## src/rtl/csr_pkg.sv

```systemverilog
// CSR-side constants and types shared by the machine-mode interrupt logic.
// The mip/mie bit index of every source equals its mcause exception code.
package csr_pkg;

  localparam int CSR_MSI_BIT    = 3;
  localparam int CSR_MTI_BIT    = 7;
  localparam int CSR_MEI_BIT    = 11;
  localparam int CSR_LOCAL_BASE = 16;

  localparam logic [1:0] MTVEC_VECTORED = 2'b01;

  typedef logic [4:0] irq_code_t;

  typedef enum logic [1:0] {
    IRQ_IDLE = 2'd0,
    IRQ_REQ  = 2'd1,
    IRQ_BUSY = 2'd2
  } irq_state_t;

endpackage

```

## src/rtl/irq_sync.sv

```systemverilog
// Per-bit multi-flop synchroniser followed by a rising-edge detector.
// SYNC_STAGES = 0 passes the inputs straight through to the edge detector.
module irq_sync #(
  parameter int WIDTH       = 1,
  parameter int SYNC_STAGES = 2
) (
  input  logic             clk,
  input  logic             rst,
  input  logic [WIDTH-1:0] din,
  output logic [WIDTH-1:0] level,
  output logic [WIDTH-1:0] rise
);

  logic [WIDTH-1:0] level_d;

  generate
    if (SYNC_STAGES == 0) begin : g_bypass
      assign level = din;
    end else begin : g_sync
      logic [WIDTH-1:0] meta_p [SYNC_STAGES];

      always_ff @(posedge clk or posedge rst) begin
        if (rst) begin
          for (int s = 0; s < SYNC_STAGES; s++) meta_p[s] <= '0;
        end else begin
          meta_p[0] <= din;
          for (int s = 1; s < SYNC_STAGES; s++) meta_p[s] <= meta_p[s-1];
        end
      end

      assign level = meta_p[SYNC_STAGES-1];
    end
  endgenerate

  // edge stage: one-cycle delayed copy of the synchronised level
  always_ff @(posedge clk or posedge rst) begin
    if (rst) level_d <= '0;
    else     level_d <= level;
  end

  assign rise = level & ~level_d;

endmodule

```

## src/rtl/irq_ctrl.sv

```systemverilog
// Machine-mode interrupt controller: pending latch, priority select and a
// req/ack handshake towards the M-stage trap logic, blocked until mret.
module irq_ctrl
  import csr_pkg::*;
#(
  parameter int                   XLEN        = 32,
  parameter int                   NUM_LOCAL   = 16,
  parameter logic [NUM_LOCAL-1:0] LOCAL_EDGE  = '0,
  parameter int                   SYNC_STAGES = 2
) (
  input  logic                          clk_i,
  input  logic                          rst_i,
  input  logic                          irq_software_i,
  input  logic                          irq_timer_i,
  input  logic                          irq_external_i,
  input  logic [NUM_LOCAL-1:0]          irq_local_i,
  input  logic [CSR_LOCAL_BASE+NUM_LOCAL-1:0] mie_i,
  input  logic                          mstatus_mie_i,
  input  logic [XLEN-1:0]               mtvec_i,
  input  logic                          irq_ack_i,
  input  logic                          mret_i,
  output logic                          irq_req_o,
  output logic [XLEN-1:0]               irq_cause_o,
  output logic [XLEN-1:0]               irq_target_o,
  output logic [CSR_LOCAL_BASE+NUM_LOCAL-1:0] mip_o,
  output logic                          busy_o
);

  localparam int NUM_SRC = 3 + NUM_LOCAL;
  localparam int MIP_W   = CSR_LOCAL_BASE + NUM_LOCAL;
  localparam logic [NUM_SRC-1:0] SRC_EDGE = {LOCAL_EDGE, 3'b000};
  localparam logic [MIP_W-1:0]   MIP_EDGE = {LOCAL_EDGE, 16'h0000};

  logic [NUM_SRC-1:0] src_raw, src_lvl, src_rise, src_set;
  logic [MIP_W-1:0]   mip_q, mip_d, mip_set, elig, code_oh, ack_clr;
  irq_state_t         state_q, state_d;
  irq_code_t          code_q, sel_code;
  logic               sel_vld, load, frozen_elig;
  logic [XLEN-1:0]    cause_q, target_q, sel_cause, sel_target, base;

  assign src_raw = {irq_local_i, irq_external_i, irq_timer_i, irq_software_i};

  irq_sync #(
    .WIDTH       (NUM_SRC),
    .SYNC_STAGES (SYNC_STAGES)
  ) u_sync (
    .clk   (clk_i),
    .rst   (rst_i),
    .din   (src_raw),
    .level (src_lvl),
    .rise  (src_rise)
  );

  // Level sources follow the synchronised line, edge sources only see rises.
  assign src_set = (src_lvl & ~SRC_EDGE) | (src_rise & SRC_EDGE);

  always_comb begin
    mip_set = '0;
    mip_set[CSR_MSI_BIT] = src_set[0];
    mip_set[CSR_MTI_BIT] = src_set[1];
    mip_set[CSR_MEI_BIT] = src_set[2];
    for (int i = 0; i < NUM_LOCAL; i++) mip_set[CSR_LOCAL_BASE+i] = src_set[3+i];
  end

  assign code_oh     = MIP_W'(1) << code_q;
  assign ack_clr     = (state_q == IRQ_REQ && irq_ack_i) ? code_oh : '0;
  assign mip_d       = mip_set | (MIP_EDGE & mip_q & ~ack_clr);
  assign elig        = mstatus_mie_i ? (mip_q & mie_i) : '0;
  assign frozen_elig = |(elig & code_oh);

  // Fixed priority: MEI, MSI, MTI, then locals with the lowest index winning.
  always_comb begin
    sel_vld  = 1'b1;
    sel_code = '0;
    if (elig[CSR_MEI_BIT])      sel_code = irq_code_t'(CSR_MEI_BIT);
    else if (elig[CSR_MSI_BIT]) sel_code = irq_code_t'(CSR_MSI_BIT);
    else if (elig[CSR_MTI_BIT]) sel_code = irq_code_t'(CSR_MTI_BIT);
    else begin
      sel_vld = 1'b0;
      for (int i = NUM_LOCAL - 1; i >= 0; i--) begin
        if (elig[CSR_LOCAL_BASE+i]) begin
          sel_vld  = 1'b1;
          sel_code = irq_code_t'(CSR_LOCAL_BASE + i);
        end
      end
    end
  end

  always_comb begin
    sel_cause           = '0;
    sel_cause[XLEN-1]   = 1'b1;
    sel_cause[4:0]      = sel_code;
    base                = {mtvec_i[XLEN-1:2], 2'b00};
    sel_target          = (mtvec_i[1:0] == MTVEC_VECTORED) ?
                          base + (XLEN'(sel_code) << 2) : base;
  end

  always_comb begin
    state_d = state_q;
    load    = 1'b0;
    case (state_q)
      IRQ_IDLE: begin
        if (sel_vld) begin
          state_d = IRQ_REQ;
          load    = 1'b1;
        end
      end
      IRQ_REQ: begin
        if (irq_ack_i)         state_d = IRQ_BUSY;
        else if (!frozen_elig) state_d = IRQ_IDLE;
      end
      IRQ_BUSY: begin
        if (mret_i) state_d = IRQ_IDLE;
      end
      default: state_d = IRQ_IDLE;
    endcase
  end

  // state stage: FSM, pending bits and the frozen request payload
  always_ff @(posedge clk_i or posedge rst_i) begin
    if (rst_i) begin
      state_q  <= IRQ_IDLE;
      mip_q    <= '0;
      code_q   <= '0;
      cause_q  <= '0;
      target_q <= '0;
    end else begin
      state_q <= state_d;
      mip_q   <= mip_d;
      if (load) begin
        code_q   <= sel_code;
        cause_q  <= sel_cause;
        target_q <= sel_target;
      end
    end
  end

  assign irq_req_o    = (state_q == IRQ_REQ);
  assign busy_o       = (state_q == IRQ_BUSY);
  assign irq_cause_o  = cause_q;
  assign irq_target_o = target_q;
  assign mip_o        = mip_q;

endmodule

```

## config.mk

```make
export PLATFORM = ihp-sg13g2
export DESIGN_NAME = irq_ctrl
export DESIGN_NICKNAME = d
export VERILOG_FILES = /design/src/rtl/csr_pkg.sv /design/src/rtl/irq_sync.sv /design/src/rtl/irq_ctrl.sv
export SDC_FILE = /design/constraint.sdc
export NUM_CORES = 1
export LEC_CHECK = 0
export BUFFER_PORTS_ARGS = -buffer_cell sg13g2_buf_4
export CAP_MARGIN = 20
export CELL_PAD_IN_SITES_DETAIL_PLACEMENT = 0
export CELL_PAD_IN_SITES_GLOBAL_PLACEMENT = 1
export CORE_ASPECT_RATIO = 1.75
export CORE_MARGIN = 20
export CORE_UTILIZATION = 40
export CTS_CLUSTER_SIZE = 7
export DETAILED_ROUTE_END_ITERATION = 8
export GPL_TIMING_DRIVEN = 0
export MAX_ROUTING_LAYER = Metal4
export PLACE_DENSITY_LB_ADDON = 0.08
export SLEW_MARGIN = 20
export SYNTH_ARGS = -nofsm -noshare
export SYNTH_HDL_FRONTEND = slang
export SYNTH_SLANG_ARGS = --single-unit
```

## constraint.sdc

```tcl
create_clock -name clk_i -period 2.75 [get_ports clk_i]
set_input_delay 0.275 -clock clk_i [delete_from_list [all_inputs] [get_ports clk_i]]
set_output_delay 0.275 -clock clk_i [all_outputs]
set_load 0.05 [all_outputs]
```

# Word level (Yosys, flattened, before mapping)
# Index checks and enable logic that the tools add are counted.
# Widths: inputs -> output; s select.
word_totals:
  elab_cells: 67
  reg_bits: 102
  output_inout_bits: 98
classes:
  mux: 47
  add_sub_neg: 1
  eq_ne: 6
  reduce_logical: 3
  n_bitwise: 2
  shift: 1
op_table:
  columns: ["operator", "count"]
  rows:
  - ["$mux 5", 19]
  - ["$and 32x32->32", 2]
  - ["$mux 32", 2]
  - ["$add 32x7->32", 1]
  - ["$reduce_or 32->1", 1]
  - ["$shl 1x5->32 const A", 1]
  - ["$mux 1", 21]
  - ["$mux 2", 4]
  - ["$pmux 2 s3", 1]
  - ["$eq 2x1->1 const B", 2]
  - ["$ne 2x2->1 const B", 2]
  - ["$ne 3x3->1 const B", 1]
  - ["$reduce_and 3->1", 1]
  - ["$eq 2x2->1 const B", 1]
  - ["$logic_not 2->1", 1]

# Depth between registers and ports, before layout
# Gate-level depths: netlist of run 1.
logic_depth:
  depth_word: 23
  mapped_depth: 14
  depth_no_buf: 9

# Hierarchy
# A second synthesis of run 1 with hierarchy kept.
unflattened:
  hier_cells: 626
  hier_area_um2: 10363.2
by_module_without_submodules:
  columns: ["mod", "cells_per_inst", "instances", "seq_area_each_um2", "area_each_um2"]
  rows:
  - ["irq_ctrl", 530, 1, 2792.4, 7186.2]
  - ["irq_sync", 96, 1, 2792.4, 3177.0]

# Worst setup path after synthesis of run 1
# OpenSTA, ideal clock, no wires.
synth_timing:
  kind: "flip-flop to flip-flop"
  from: "reg mip_q[29], in the netlist mip_o[29]"
  to: "reg target_q[29], in the netlist irq_target_o[29]"
  period_less_slack_ps: 1844
  setup_ps: 122
  path_slack_ps: 906
  arrival_ps: 1723
  path_stages_with_launch: 14
  cell_sequence: "dfrbpq_1 and2_1 a221oi_1 nand3b_1 a221oi_1 buf_2 a21oi_1 o21ai_1 buf_4 a221oi_1 buf_1 buf_2 nor4_1 nand3b_1"
synth_between:
  elab_chain_len: 21
synth_lines:
  columns: ["element", "line", "source"]
  rows:
  - ["start, declared", "irq_ctrl.sv:35", "logic [MIP_W-1:0] mip_q, mip_d, mip_set, elig, code_oh, ack_clr;"]
  - ["start signal, assigned", "irq_ctrl.sv:129", "mip_q <= mip_d;"]
  - ["$and 32x32->32 (*)", "irq_ctrl.sv:68", "assign elig = mstatus_mie_i ? (mip_q & mie_i) : '0;"]
  - ["$mux 32 (*)", "irq_ctrl.sv:68", null]
  - ["$mux 5 or $mux 1 (tied branches) (14 in series)", "irq_ctrl.sv:81", "if (elig[CSR_LOCAL_BASE+i]) begin"]
  - ["$mux 5 or $mux 1 (tied branches)", "irq_ctrl.sv:77", "else if (elig[CSR_MTI_BIT]) sel_code = irq_code_t'(CSR_MTI_BIT);"]
  - ["$mux 5 or $mux 1 (tied branches)", "irq_ctrl.sv:76", "else if (elig[CSR_MSI_BIT]) sel_code = irq_code_t'(CSR_MSI_BIT);"]
  - ["$mux 5 or $mux 1 (tied branches)", "irq_ctrl.sv:75", "if (elig[CSR_MEI_BIT]) sel_code = irq_code_t'(CSR_MEI_BIT);"]
  - ["$add 32x7->32 or $mux 1 (tied branches)", "irq_ctrl.sv:95, irq_ctrl.sv:103", null]
  - ["$mux 32 or $mux 1 (tied branches)", "irq_ctrl.sv:94, irq_ctrl.sv:101", null]
  - ["end signal, assigned", "irq_ctrl.sv:133", "target_q <= sel_target;"]
  - ["end, declared", "irq_ctrl.sv:39", "logic [XLEN-1:0] cause_q, target_q, sel_cause, sel_target, base;"]
# Every way passes the cells marked *; elsewhere a longest branch is shown, timed or not.
# A chain may end at the register's enable or synchronous reset.

# Worst setup path in the final report of run 1
layout_timing:
  from: "reg mip_q[24], in the netlist mip_o[24]"
  to: "reg target_q[28], in the netlist irq_target_o[28]"
layout_between:
  elab_chain_len: 16
layout_lines:
  columns: ["element", "line"]
  rows:
  - ["$and 32x32->32 (*)", "irq_ctrl.sv:68"]
  - ["$mux 32 (*)", "irq_ctrl.sv:68"]
  - ["$mux 5 or $mux 1 (tied branches) (9 in series)", "irq_ctrl.sv:81"]
  - ["$mux 5 or $mux 1 (tied branches)", "irq_ctrl.sv:77"]
  - ["$mux 5 or $mux 1 (tied branches)", "irq_ctrl.sv:76"]
  - ["$mux 5 or $mux 1 (tied branches)", "irq_ctrl.sv:75"]
  - ["$add 32x7->32 or $mux 1 (tied branches)", "irq_ctrl.sv:95, irq_ctrl.sv:103"]
  - ["$mux 32 or $mux 1 (tied branches)", "irq_ctrl.sv:94, irq_ctrl.sv:101"]
# Marked as above.

==> results of run 1 <==
[how the worst max path moves through the flow]
stage	to	depth (start not counted)
floorplan	code_q[0]$_DFFE_PP0P_	1
global placement	irq_target_o[10]$_DFFE_PP0P_	2
detailed placement	irq_target_o[28]$_DFFE_PP0P_	12
CTS	irq_target_o[28]$_DFFE_PP0P_	11
global route	irq_target_o[29]$_DFFE_PP0P_	14
finish	irq_target_o[28]$_DFFE_PP0P_	11
[state kept, by name, indices dropped and copies added, names as in the netlist]
signal / cells
u_sync.g_sync.meta_p: 19
irq_cause_o: 2
state_q: 2
u_sync.level: 19
irq_target_o: 30
mip_o: 19
code_q: 4
[kinds of logic after synthesis]
logic type | after synthesis | synth area share, %
multiplexers | 1 | 0.203
AO/OA/AOI/OAI | 107 | 12.5
flip-flops | 95 | 52.2
AND/OR/NAND/NOR | 238 | 25.4
buffers and inverters | 93 | 8.67
XOR/XNOR | 6 | 0.976
other | 1 | 0.0814
[critical path: stages (launching register included)]
cell and delay [ns]:
dfrbpq_1 0.20, a22oi_1 0.18, nand4_1 0.27, o21ai_1 0.25, nand2_1 0.11, nand2_1 0.07
buf_1 0.13, buf_1 0.23, buf_1 0.15, buf_1 0.22, a221oi_1 0.14, nand3_1 0.08
[stage by stage]
| step | setup TNS [ns] | setup WS (ns) | hold slack [ns] |
|---|---|---|---|
| global placement | -1.40 | -0.0415 | 0.184 |
| finish | 0 | 0.583 | 0.0660 |
| global route | 0 | 0.349 | 0.0339 |
| floorplan | 0 | 0.629 | 0.184 |
| CTS | 0 | 0.564 | 0.0378 |
| detailed placement | 0 | 0.470 | 0.184 |
[layer usage]
layer / routed length, um / share of wire [%] / global-route usage [%] / vias to the layer above
Metal5: 0 / 0 / - / -
Metal2: 11400 / 49 / 22.3 / 2164
Metal4: 1060 / 4.6 / 0.256 / 0
Metal3: 10600 / 46 / 13.7 / 176
Metal1: - / - / - / 2374
[cell usage in the layout, fill, tap and decap left out, drive strengths merged, types with 16 or more instances in the layout]
cell | synthesis | layout
buf | 76 | 256
dfrbpq | 95 | 95
o21ai | 53 | 53
nand2 | 50 | 50
nand3 | 48 | 48
tielo | 1 | 41
and2 | 26 | 26
nand4 | 24 | 24
a22oi | 19 | 19
inv | 17 | 18
nor2 | 18 | 18
a221oi | 16 | 16
[area by class of cell]
| class | count | area [sq um] |
|---|---|---|
| clock buffer | 17 | 749 |
| buffer | 76 | 679 |
| inverter | 17 | 94.3 |
| clock inverter | 1 | 5.44 |
| timing repair buffer | 163 | 2100 |
| multi-input combinational | 352 | 3490 |
| tie | 41 | 298 |
| sequential | 95 | 4650 |
| fill | 1207 | 9580 |
[power by group through the flow]
stage / Sequential (mW) / Clock, mW / Combinational, mW
finish: 2.35 / 1.29 / 1.72
detailed placement: 2.36 / 0 / 1.73
global route: 2.37 / 1.36 / 1.87
floorplan: 2.75 / 0 / 0.658
CTS: 2.35 / 1.31 / 1.74
global placement: 2.37 / 0 / 1.66
==> impl_metrics.csv, run 1 <==
group,metric,value,unit
power,seqPwrFrac,43.8,%
synthesis,synth_area_leader_cell,"dfrbpq_1",
route,ant_nets,0,
setup_path,endpoint_kind,"register",
min_path,hold_depth,1,
floorplanning,die_area,0.0363,sq mm
power,p_int,3.74,mW
setup_path,rr_endpoint,"irq_target_o[28]$_DFFE_PP0P_",
synthesis,ys_ff_latch,95,
sta,hold_violations,0,
sta,fanout_violations,1,
global_routing,grt_overflow,0,
cells_and_area,finalInstanceArea,0.0121,sq mm
flow_run,cap_violations,0,
global_routing,grt_pass1_vias,4823,
sta,skew,0.00871,ns
cts,cts_setup_buffers,0,
setup_path,crit_arrival,2.34,ns
power,p_sw,1.62,mW
sta,max_freq,461,MHz
placed_design,post-dp-hpwl,19.1,mm
route,drt-total-wl,23.1,mm
cts,clock_latency,0.30,ns
floorplanning,core-area,0.0217,sq mm
floorplanning,initial_utilization,41.2,%
synthesis,syn-instance-count,541,
min_path,hold_start,"irq_local_i[12]",
cells_and_area,fin_nets,851,
cts,root_buffer,"buf_8",
floorplanning,die_width,153,um
synthesis,ys_top_cells_by_area,"dfrbpq_1 (52%), o21ai_1 (5.4%), buf_1 (5.0%)",
synthesis,yosysMostFrequentCell,"dfrbpq_1",
cts,cts_num_sinks,95,
sta,setup_viol,0,
global_routing,grt_pass1_wl,34.9,mm
synthesis,yosys_warnings,1,
placed_design,place_congestion,0.776,
setup_path,worstSetupPathType,"register to register",
synthesis,avgSynthCellArea,16.5,sq um
sta,maxSlewViolCount,0,
setup_path,r2r_start,"mip_o[24]$_DFF_PP0_",
power,p_per_area,444,mW/mm^2
global_routing,antenna_found_initial,0,
cells_and_area,drive_above_1_share,21.8,%
power,ir_drop,3.94,mV
power,combPwrFrac,32.2,%
min_path,worst_hold_path.endpoint,"u_sync.g_sync.meta_p[34]$_DFF_PP0_",
floorplanning,die_height,238,um
cells_and_area,fin_cells,762,
cts,cts_tree,"built",
power,swShare,30.3,%
route,firstDrtPassIters,4,
sta,rsz0062_at_grt,"false",
route,drcViolationCount,0,
cts,clkSlewWorstSetupHoldPaths,0.03,ns
status,failed_checks,"fanout limit",
synthesis,synth_seq_area_share,52.2,%
cts,cts-buffers-inserted,17,
cells_and_area,area_growth,35.3,%
placed_design,placedCellCount,744,
route,vias,4714,
floorplanning,ios,186,
power,p_clk_share,24.0,%
placed_design,placed_area,0.0113,sq mm
floorplanning,taps,0,
route,viasPerCell,6.19,
synthesis,synth.cell_area,0.00892,sq mm
sta,finalCritPeriodShare,78.8,%
synthesis,synth_common_cells,"dfrbpq_1 (95), buf_1 (62), o21ai_1 (53)",
route,drt-initial-drc-count,252,
synthesis,synth-main-ff-cell,"dfrbpq_1",
cts,postCtsResizedCells,0,
setup_path,rrSetupSlack,0.58,ns
cts,ctsHoldBuffers,0,
sta,tightest_slew,0.294,ns
sta,maxSlewHeadroom,88.3,%
global_routing,grt_max_degree,17,
setup_path,worst-path-max-fanout,8,
global_routing,grt_use_total,12.2,%
cts,cts.htree.levels,4,
setup_path,critPathLaunch,"mip_o[24]$_DFF_PP0_",
setup_path,crit_required,2.92,ns
power,total_leakage_power,681,nW
cells_and_area,insertedDiodeCount,0,
floorplanning,rows,51,
power,total_power,5.36,mW
cells_and_area,fin_util,55.7,%
min_path,worstHoldPathType,"input port to register",
route,routedWlPerCell,30.3,um
setup_path,ff2ff_path_depth,11,
status,run_status,"finished with violations",
placed_design,port_buffers,127,
setup_path,cp-start-kind,"register",
cts,clockBufferDepth,2,
synthesis,synth.distinct_cells,38,
synthesis,synth.top_cell.area_share,52.2,%
sta,period_needed,2.17,ns
No activity file was read; power rests on OpenSTA's default activity.
==> inputs of run 2 (changes only) <==
--- a/config.mk
+++ b/config.mk
@@ -11,7 +11,7 @@
 export CELL_PAD_IN_SITES_GLOBAL_PLACEMENT = 1
 export CORE_ASPECT_RATIO = 1.75
 export CORE_MARGIN = 20
-export CORE_UTILIZATION = 40
+export CORE_UTILIZATION = 36
 export CTS_CLUSTER_SIZE = 7
 export DETAILED_ROUTE_END_ITERATION = 8
 export GPL_TIMING_DRIVEN = 0
==> constraint.sdc (replaced) <==
create_clock -name clk_i -period 1.8 [get_ports clk_i]
set_input_delay 0.18 -clock clk_i [delete_from_list [all_inputs] [get_ports clk_i]]
set_output_delay 0.18 -clock clk_i [all_outputs]
set_load 0.05 [all_outputs]
==> run 2 against run 1 <==
Effect of this change:
- the run ends with fanout limit, setup timing unresolved
- die area rose by 8.7%
- utilization is 0.54 points lower
- clock skew down 0.0049 ns
- count of clock-buffer cells in the layout increased by 12
- sequential share of layout area is 3.6 points lower
- combinational power up 75%
- sequential power rose by 53%
- sequential cell count did not move
- first-iteration DRC count is 44% higher
- final cell count grew 10%
- routed wire length grew 8.0%
- highest routed layer unchanged
==> impl_metrics.csv, run 2 (synthesis gave the netlist of run 1 again) <==
group,metric,value,unit
status,run_status,"finished with violations",
status,failed_checks,"fanout limit, setup timing",
sta,skew,0.00381,ns
power,total_power,8.68,mW
route,ant_nets,0,
global_routing,grt_pass1_wl,37.8,mm
power,p_per_area,650,mW/mm^2
cts,root_buffer,"buf_8",
floorplanning,die_width,159,um
sta,maxSlewViolCount,0,
placed_design,post-dp-hpwl,19.7,mm
cells_and_area,regArea,0.00467,sq mm
setup_path,worstSetupPathType,"register to register",
setup_path,endpoint_kind,"register",
sta,max_freq,499,MHz
cts,cts.htree.levels,4,
sta,period_needed,2.00,ns
sta,setup_viol,27,
route,viasPerCell,5.97,
setup_path,crit_required,1.96,ns
sta,maxSlewHeadroom,88.1,%
sta,fin_ws,-0.205,ns
placed_design,place_congestion,0.761,
setup_path,rr_endpoint,"irq_target_o[12]$_DFFE_PP0P_",
floorplanning,core-area,0.0242,sq mm
cts,clockBufferDepth,2,
power,total_leakage_power,783,nW
min_path,hold_depth,3,
global_routing,grt_use_total,12.0,%
setup_path,path_common_cell,"a221oi_1",
power,ir_drop,16.5,mV
sta,rsz0062_at_grt,"true",
global_routing,grt_overflow,0,
cells_and_area,area_growth,49.8,%
global_routing,grt_pass1_vias,5169,
setup_path,cp-start-kind,"register",
route,drt-total-wl,24.9,mm
setup_path,r2r_start,"mip_o[29]$_DFF_PP0_",
cells_and_area,fin_nets,916,
min_path,worstHoldPathType,"input port to register",
cells_and_area,multiInputGateArea,0.00356,sq mm
floorplanning,rows,54,
route,vias,5012,
cells_and_area,mostFrequentLayoutCells,"buf_4 (133), buf_1 (125), dfrbpq_1 (84), o21ai_1 (53)",
sta,tns,-4.71,ns
setup_path,rrSetupSlack,-0.20,ns
min_path,hold_start,"irq_ack_i",
cts,cts_num_sinks,95,
cells_and_area,largest_reg_flops,30,
floorplanning,die_height,248,um
cells_and_area,drive_above_1_share,26.5,%
setup_path,slowest_stage,"a221oi_1",
setup_path,ff2ff_path_depth,16,
global_routing,grt_max_degree,17,
route,drcViolationCount,0,
cts,cts_tree,"built",
cts,clock_latency,0.30,ns
setup_path,critPathMaxStageDelay,0.22,ns
sta,hold_violations,0,
cells_and_area,final_common_cell,"buf_4",
sta,finalCritPeriodShare,111,%
setup_path,cp_cell_sequence,"and2_1 > buf_1 > a221oi_1 > nand3b_1 > a221oi_1 > buf_2 > buf_8 > a221oi_1 > buf_2 > nor3_2 > a221oi_1 > buf_2 > buf_8 > buf_1 > o21ai_1 > nand3_1",
floorplanning,initial_utilization,36.9,%
cts,clkSlewWorstSetupHoldPaths,0.03,ns
route,firstDrtPassIters,4,
global_routing,antenna_found_initial,0,
min_path,worst_hold_path.endpoint,"state_q[1]$_DFFE_PP0P_",
route,drt-initial-drc-count,363,
flow_run,cap_violations,0,
placed_design,port_buffers,127,
cts,cts-buffers-inserted,17,
sta,fanout_violations,1,
floorplanning,die_area,0.0395,sq mm
sta,tightest_slew,0.297,ns
route,routedWlPerCell,29.7,um
cells_and_area,insertedDiodeCount,0,
floorplanning,taps,0,
setup_path,crit_arrival,2.17,ns
floorplanning,ios,186,
cells_and_area,fill_cells,1355,
setup_path,worst-path-max-fanout,4,
run 2: metal layers:
layer | wire (um) | vias up | global-route usage, %
Metal1 | - | 2520 | -
Metal2 | 12600 | 2322 | 21.6
Metal3 | 11400 | 170 | 13.8
Metal4 | 896 | 0 | 0.162
Metal5 | 0 | - | -
run 2: where the power goes:
| part | internal, mW | total [mW] | switching [mW] |
|---|---|---|---|
| clock network | 1.41 | 2.08 | 0.670 |
| registers | 3.42 | 3.60 | 0.179 |
| logic | 1.26 | 3.01 | 1.75 |
| total | 6.09 | 8.68 | 2.60 |
run 2: worst max-delay path by stage:
stage	from	end	slack [ns]	cells past startpoint
6_report	mip_o[29]$_DFF_PP0_	irq_target_o[12]$_DFFE_PP0P_	-0.20	16
5_1_grt	mip_o[29]$_DFF_PP0_	irq_target_o[19]$_DFFE_PP0P_	-0.34	16
4_1_cts	mip_o[28]$_DFF_PP0_	irq_target_o[30]$_DFFE_PP0P_	-0.17	15
3_5_place_dp	mstatus_mie_i	irq_target_o[29]$_DFFE_PP0P_	-0.45	15
3_3_place_gp	mie_i[18]	irq_target_o[29]$_DFFE_PP0P_	-0.31	14
2_1_floorplan	mip_o[23]$_DFF_PP0_	irq_target_o[29]$_DFFE_PP0P_	0.003	13
run 2: what timing repair did:
item / in CTS / in global routing
pin swaps: 47 / 18
hold buffers: 19 / 0
cloned: 0 / 0
gates resized for setup: 42 / 35
hold endpoints to repair: 19 / 0
endpoints found under the setup margin: 37 / 37
setup buffers: 43 / 10
run 2: final cells by class:
cell class                 instances  share of cell area (%)
clock buffer                      29                    6.26
multi-input combinational        352                    26.6
tie                               41                    2.23
sequential                        95                    35.0
clock inverter                     1                  0.0407
inverter                          17                   0.720
timing repair buffer             229                    23.1
buffer                            75                    6.08
run 2: stage by stage:
step	area [sq um]	worst slack (ns)	utilization (%)	cells	hold slack, ns
floorplan	9230	0.00310	-	581	0.184
global placement	11100	-0.312	45.7	708	0.184
detailed placement	11300	-0.453	46.9	745	0.184
CTS	13100	-0.168	53.9	831	0.0423
global route	13400	-0.343	55.2	839	0.0470
finish	13400	-0.205	55.2	839	0.0531
run 2: worst max-delay path, delay by kind of cell (launching register included):
| family | cells | cell delay, ns |
|---|---|---|
| DFF | 1 | 0.19 |
| AOI/OAI and AO/OA | 5 | 0.53 |
| buffers and inverters | 7 | 0.72 |
| and+or+nand+nor | 4 | 0.43 |
==> inputs of run 3 (changes only) <==
--- a/config.mk
+++ b/config.mk
@@ -11,7 +11,7 @@
 export CELL_PAD_IN_SITES_GLOBAL_PLACEMENT = 1
 export CORE_ASPECT_RATIO = 1.75
 export CORE_MARGIN = 20
-export CORE_UTILIZATION = 36
+export CORE_UTILIZATION = 30
 export CTS_CLUSTER_SIZE = 7
 export DETAILED_ROUTE_END_ITERATION = 8
 export GPL_TIMING_DRIVEN = 0
==> run 3 against run 2 <==
Effect of this change:
- the flow still finishes with violations (fanout limit, setup timing)
- maximum frequency up 0.76%
- clock power about the same
- design area up 0.16%
- setup slack gained 0.015 ns
- hold slack better by 0.0041 ns
- register-to-register slack gained 0.02 ns
- sequential share of layout area shrank 0.071 points
- sequential cell count unchanged
- via count shrank 0.78%
- largest cell class unchanged
==> impl_metrics.csv, run 3 (synthesis gave the netlist of run 1 again) <==
group,metric,value,unit
cells_and_area,insertedDiodeCount,0,
sta,fin_ws,-0.190,ns
cts,cts_tree,"built",
floorplanning,die_height,268,um
cts,clkSlewWorstSetupHoldPaths,0.03,ns
floorplanning,initial_utilization,30.7,%
placed_design,placed_area,0.0113,sq mm
cells_and_area,largest_reg_flops,30,
route,viasPerCell,5.88,
power,total_power,8.67,mW
placed_design,placedCellCount,743,
cells_and_area,drive_above_1_share,25.7,%
placed_design,post-dp-hpwl,20.2,mm
floorplanning,taps,0,
sta,maxSlewHeadroom,87.6,%
sta,skew,0.00810,ns
cells_and_area,mostFrequentLayoutCells,"buf_4 (137), buf_1 (135), dfrbpq_1 (85), o21ai_1 (53)",
placed_design,pre_cts_ws,-0.475,ns
min_path,worstHoldPathType,"input port to register",
cts,root_buffer,"buf_8",
cts,cts.htree.levels,4,
placed_design,port_buffers,127,
global_routing,grt_pass1_wl,38.7,mm
route,ant_nets,0,
sta,fanout_violations,1,
route,firstDrtPassIters,4,
cts,cts_num_sinks,95,
setup_path,worstSetupPathType,"register to register",
route,drcViolationCount,0,
route,drt-total-wl,26.0,mm
floorplanning,ios,186,
cells_and_area,area_growth,50.0,%
setup_path,crit_required,1.96,ns
floorplanning,core-area,0.0290,sq mm
power,ir_drop,10.3,mV
setup_path,cp-start-kind,"register",
sta,holdWs,0.0572,ns
status,run_status,"finished with violations",
cells_and_area,fin_nets,921,
sta,period_needed,1.99,ns
placed_design,place_congestion,0.702,
global_routing,antenna_found_initial,0,
power,total_leakage_power,1080,nW
sta,tns,-3.26,ns
sta,rsz0062_at_grt,"true",
floorplanning,die_width,170,um
global_routing,grt_max_degree,17,
cts,clock_latency,0.30,ns
cells_and_area,finalInstanceArea,0.0134,sq mm
floorplanning,rows,59,
route,vias,4973,
cts,clockBufferDepth,2,
cells_and_area,fin_cells,846,
power,p_per_area,648,mW/mm^2
route,drt-initial-drc-count,254,
status,failed_checks,"fanout limit, setup timing",
setup_path,crit_arrival,2.15,ns
flow_run,cap_violations,0,
setup_path,endpoint_kind,"register",
global_routing,grt_overflow,0,
cells_and_area,final_common_cell,"buf_4",
sta,tightest_slew,0.311,ns
sta,max_freq,503,MHz
global_routing,grt_pass1_vias,5269,
route,routedWlPerCell,30.7,um
sta,hold_violations,0,
cts,cts-buffers-inserted,17,
sta,setup_viol,27,
setup_path,worst-path-max-fanout,3,
global_routing,grt_use_total,10.8,%
sta,maxSlewViolCount,0,
cells_and_area,fin_util,46.1,%
sta,finalCritPeriodShare,111,%
floorplanning,die_area,0.0457,sq mm
==> run 3: cell count changes in the layout (fill, tap and decap cells not counted), moves of 3 or more <==
| cell | change |
|---|---|
| buf_1 | +10 |
| buf_2 | -4 |
| buf_4 | +4 |
| buf_8 | -3 |
==> run 3: layer usage <==
layer | wire (um) | vias to the layer above | GRT usage [%]
Metal2 | 13500 | 2296 | 19.3
Metal5 | 0 | - | -
Metal3 | 11600 | 148 | 12.1
Metal4 | 953 | 0 | 0.627
Metal1 | - | 2529 | -
==> run 3: final cells by class <==
type,instances,area [sq um]
clock inverters,1,5.44
inverters,17,96.2
plain buffers,75,820
tie cells,41,298
repair buffers,234,3080
flip-flops and latches,95,4670
clock buffers,31,851
fillers,1734,15600
multi-input cells,352,3560
==> run 3: final timing paths <==
| check | start | endpoint | slack (ns) | cells past startpoint |
|---|---|---|---|---|
| worst max-delay path | mip_o[29]$_DFF_PP0_ | state_q[0]$_DFFE_PP0P_ | -0.19 | 23 |
| worst min-delay path | irq_ack_i | state_q[1]$_DFFE_PP0P_ | 0.06 | 3 |
| worst max register to register | mip_o[29]$_DFF_PP0_ | state_q[0]$_DFFE_PP0P_ | -0.19 | 23 |
| worst min register to register | u_sync.level[1]$_DFF_PP0_ | mip_o[7]$_DFF_PP0_ | 0.19 | 0 |
| max in group asynchronous | rst_i | u_sync.g_sync.meta_p[30]$_DFF_PP0_ | 0.79 | 6 |
| min in group asynchronous | rst_i | u_sync.level[2]$_DFF_PP0_ | 0.29 | 3 |
==> run 3: report_power, final <==
group          total [mW]  internal, mW  switching [mW]
combinational        2.98          1.24            1.74
sequential           3.59          3.42           0.177
clock                2.10          1.42           0.680
total                8.67          6.07            2.60
==> run 3: what timing repair did <==
item                                    in CTS  in global routing
endpoints found under the hold margin       19                  0
hold buffers                                19                  0
pin swaps                                   43                 22
resized for setup                           46                 25
endpoints found under the setup margin      37                 37
setup buffers                               49                  7
cloned                                       0                  0
==> run 3: critical path, cell delays in order (launching register included) <==
cell and delay [ns]:
dfrbpq_2 0.19, and2_1 0.11, buf_1 0.07, buf_1 0.06
buf_1 0.06, buf_1 0.07, buf_1 0.08, buf_1 0.07
buf_1 0.06, buf_1 0.06, buf_1 0.06, buf_1 0.06
buf_1 0.06, buf_2 0.07, buf_2 0.06, buf_2 0.06
buf_1 0.06, buf_1 0.07, a22oi_1 0.05, a21oi_1 0.10
o21ai_1 0.09, a21oi_2 0.10, a21oi_2 0.07, o21ai_1 0.09
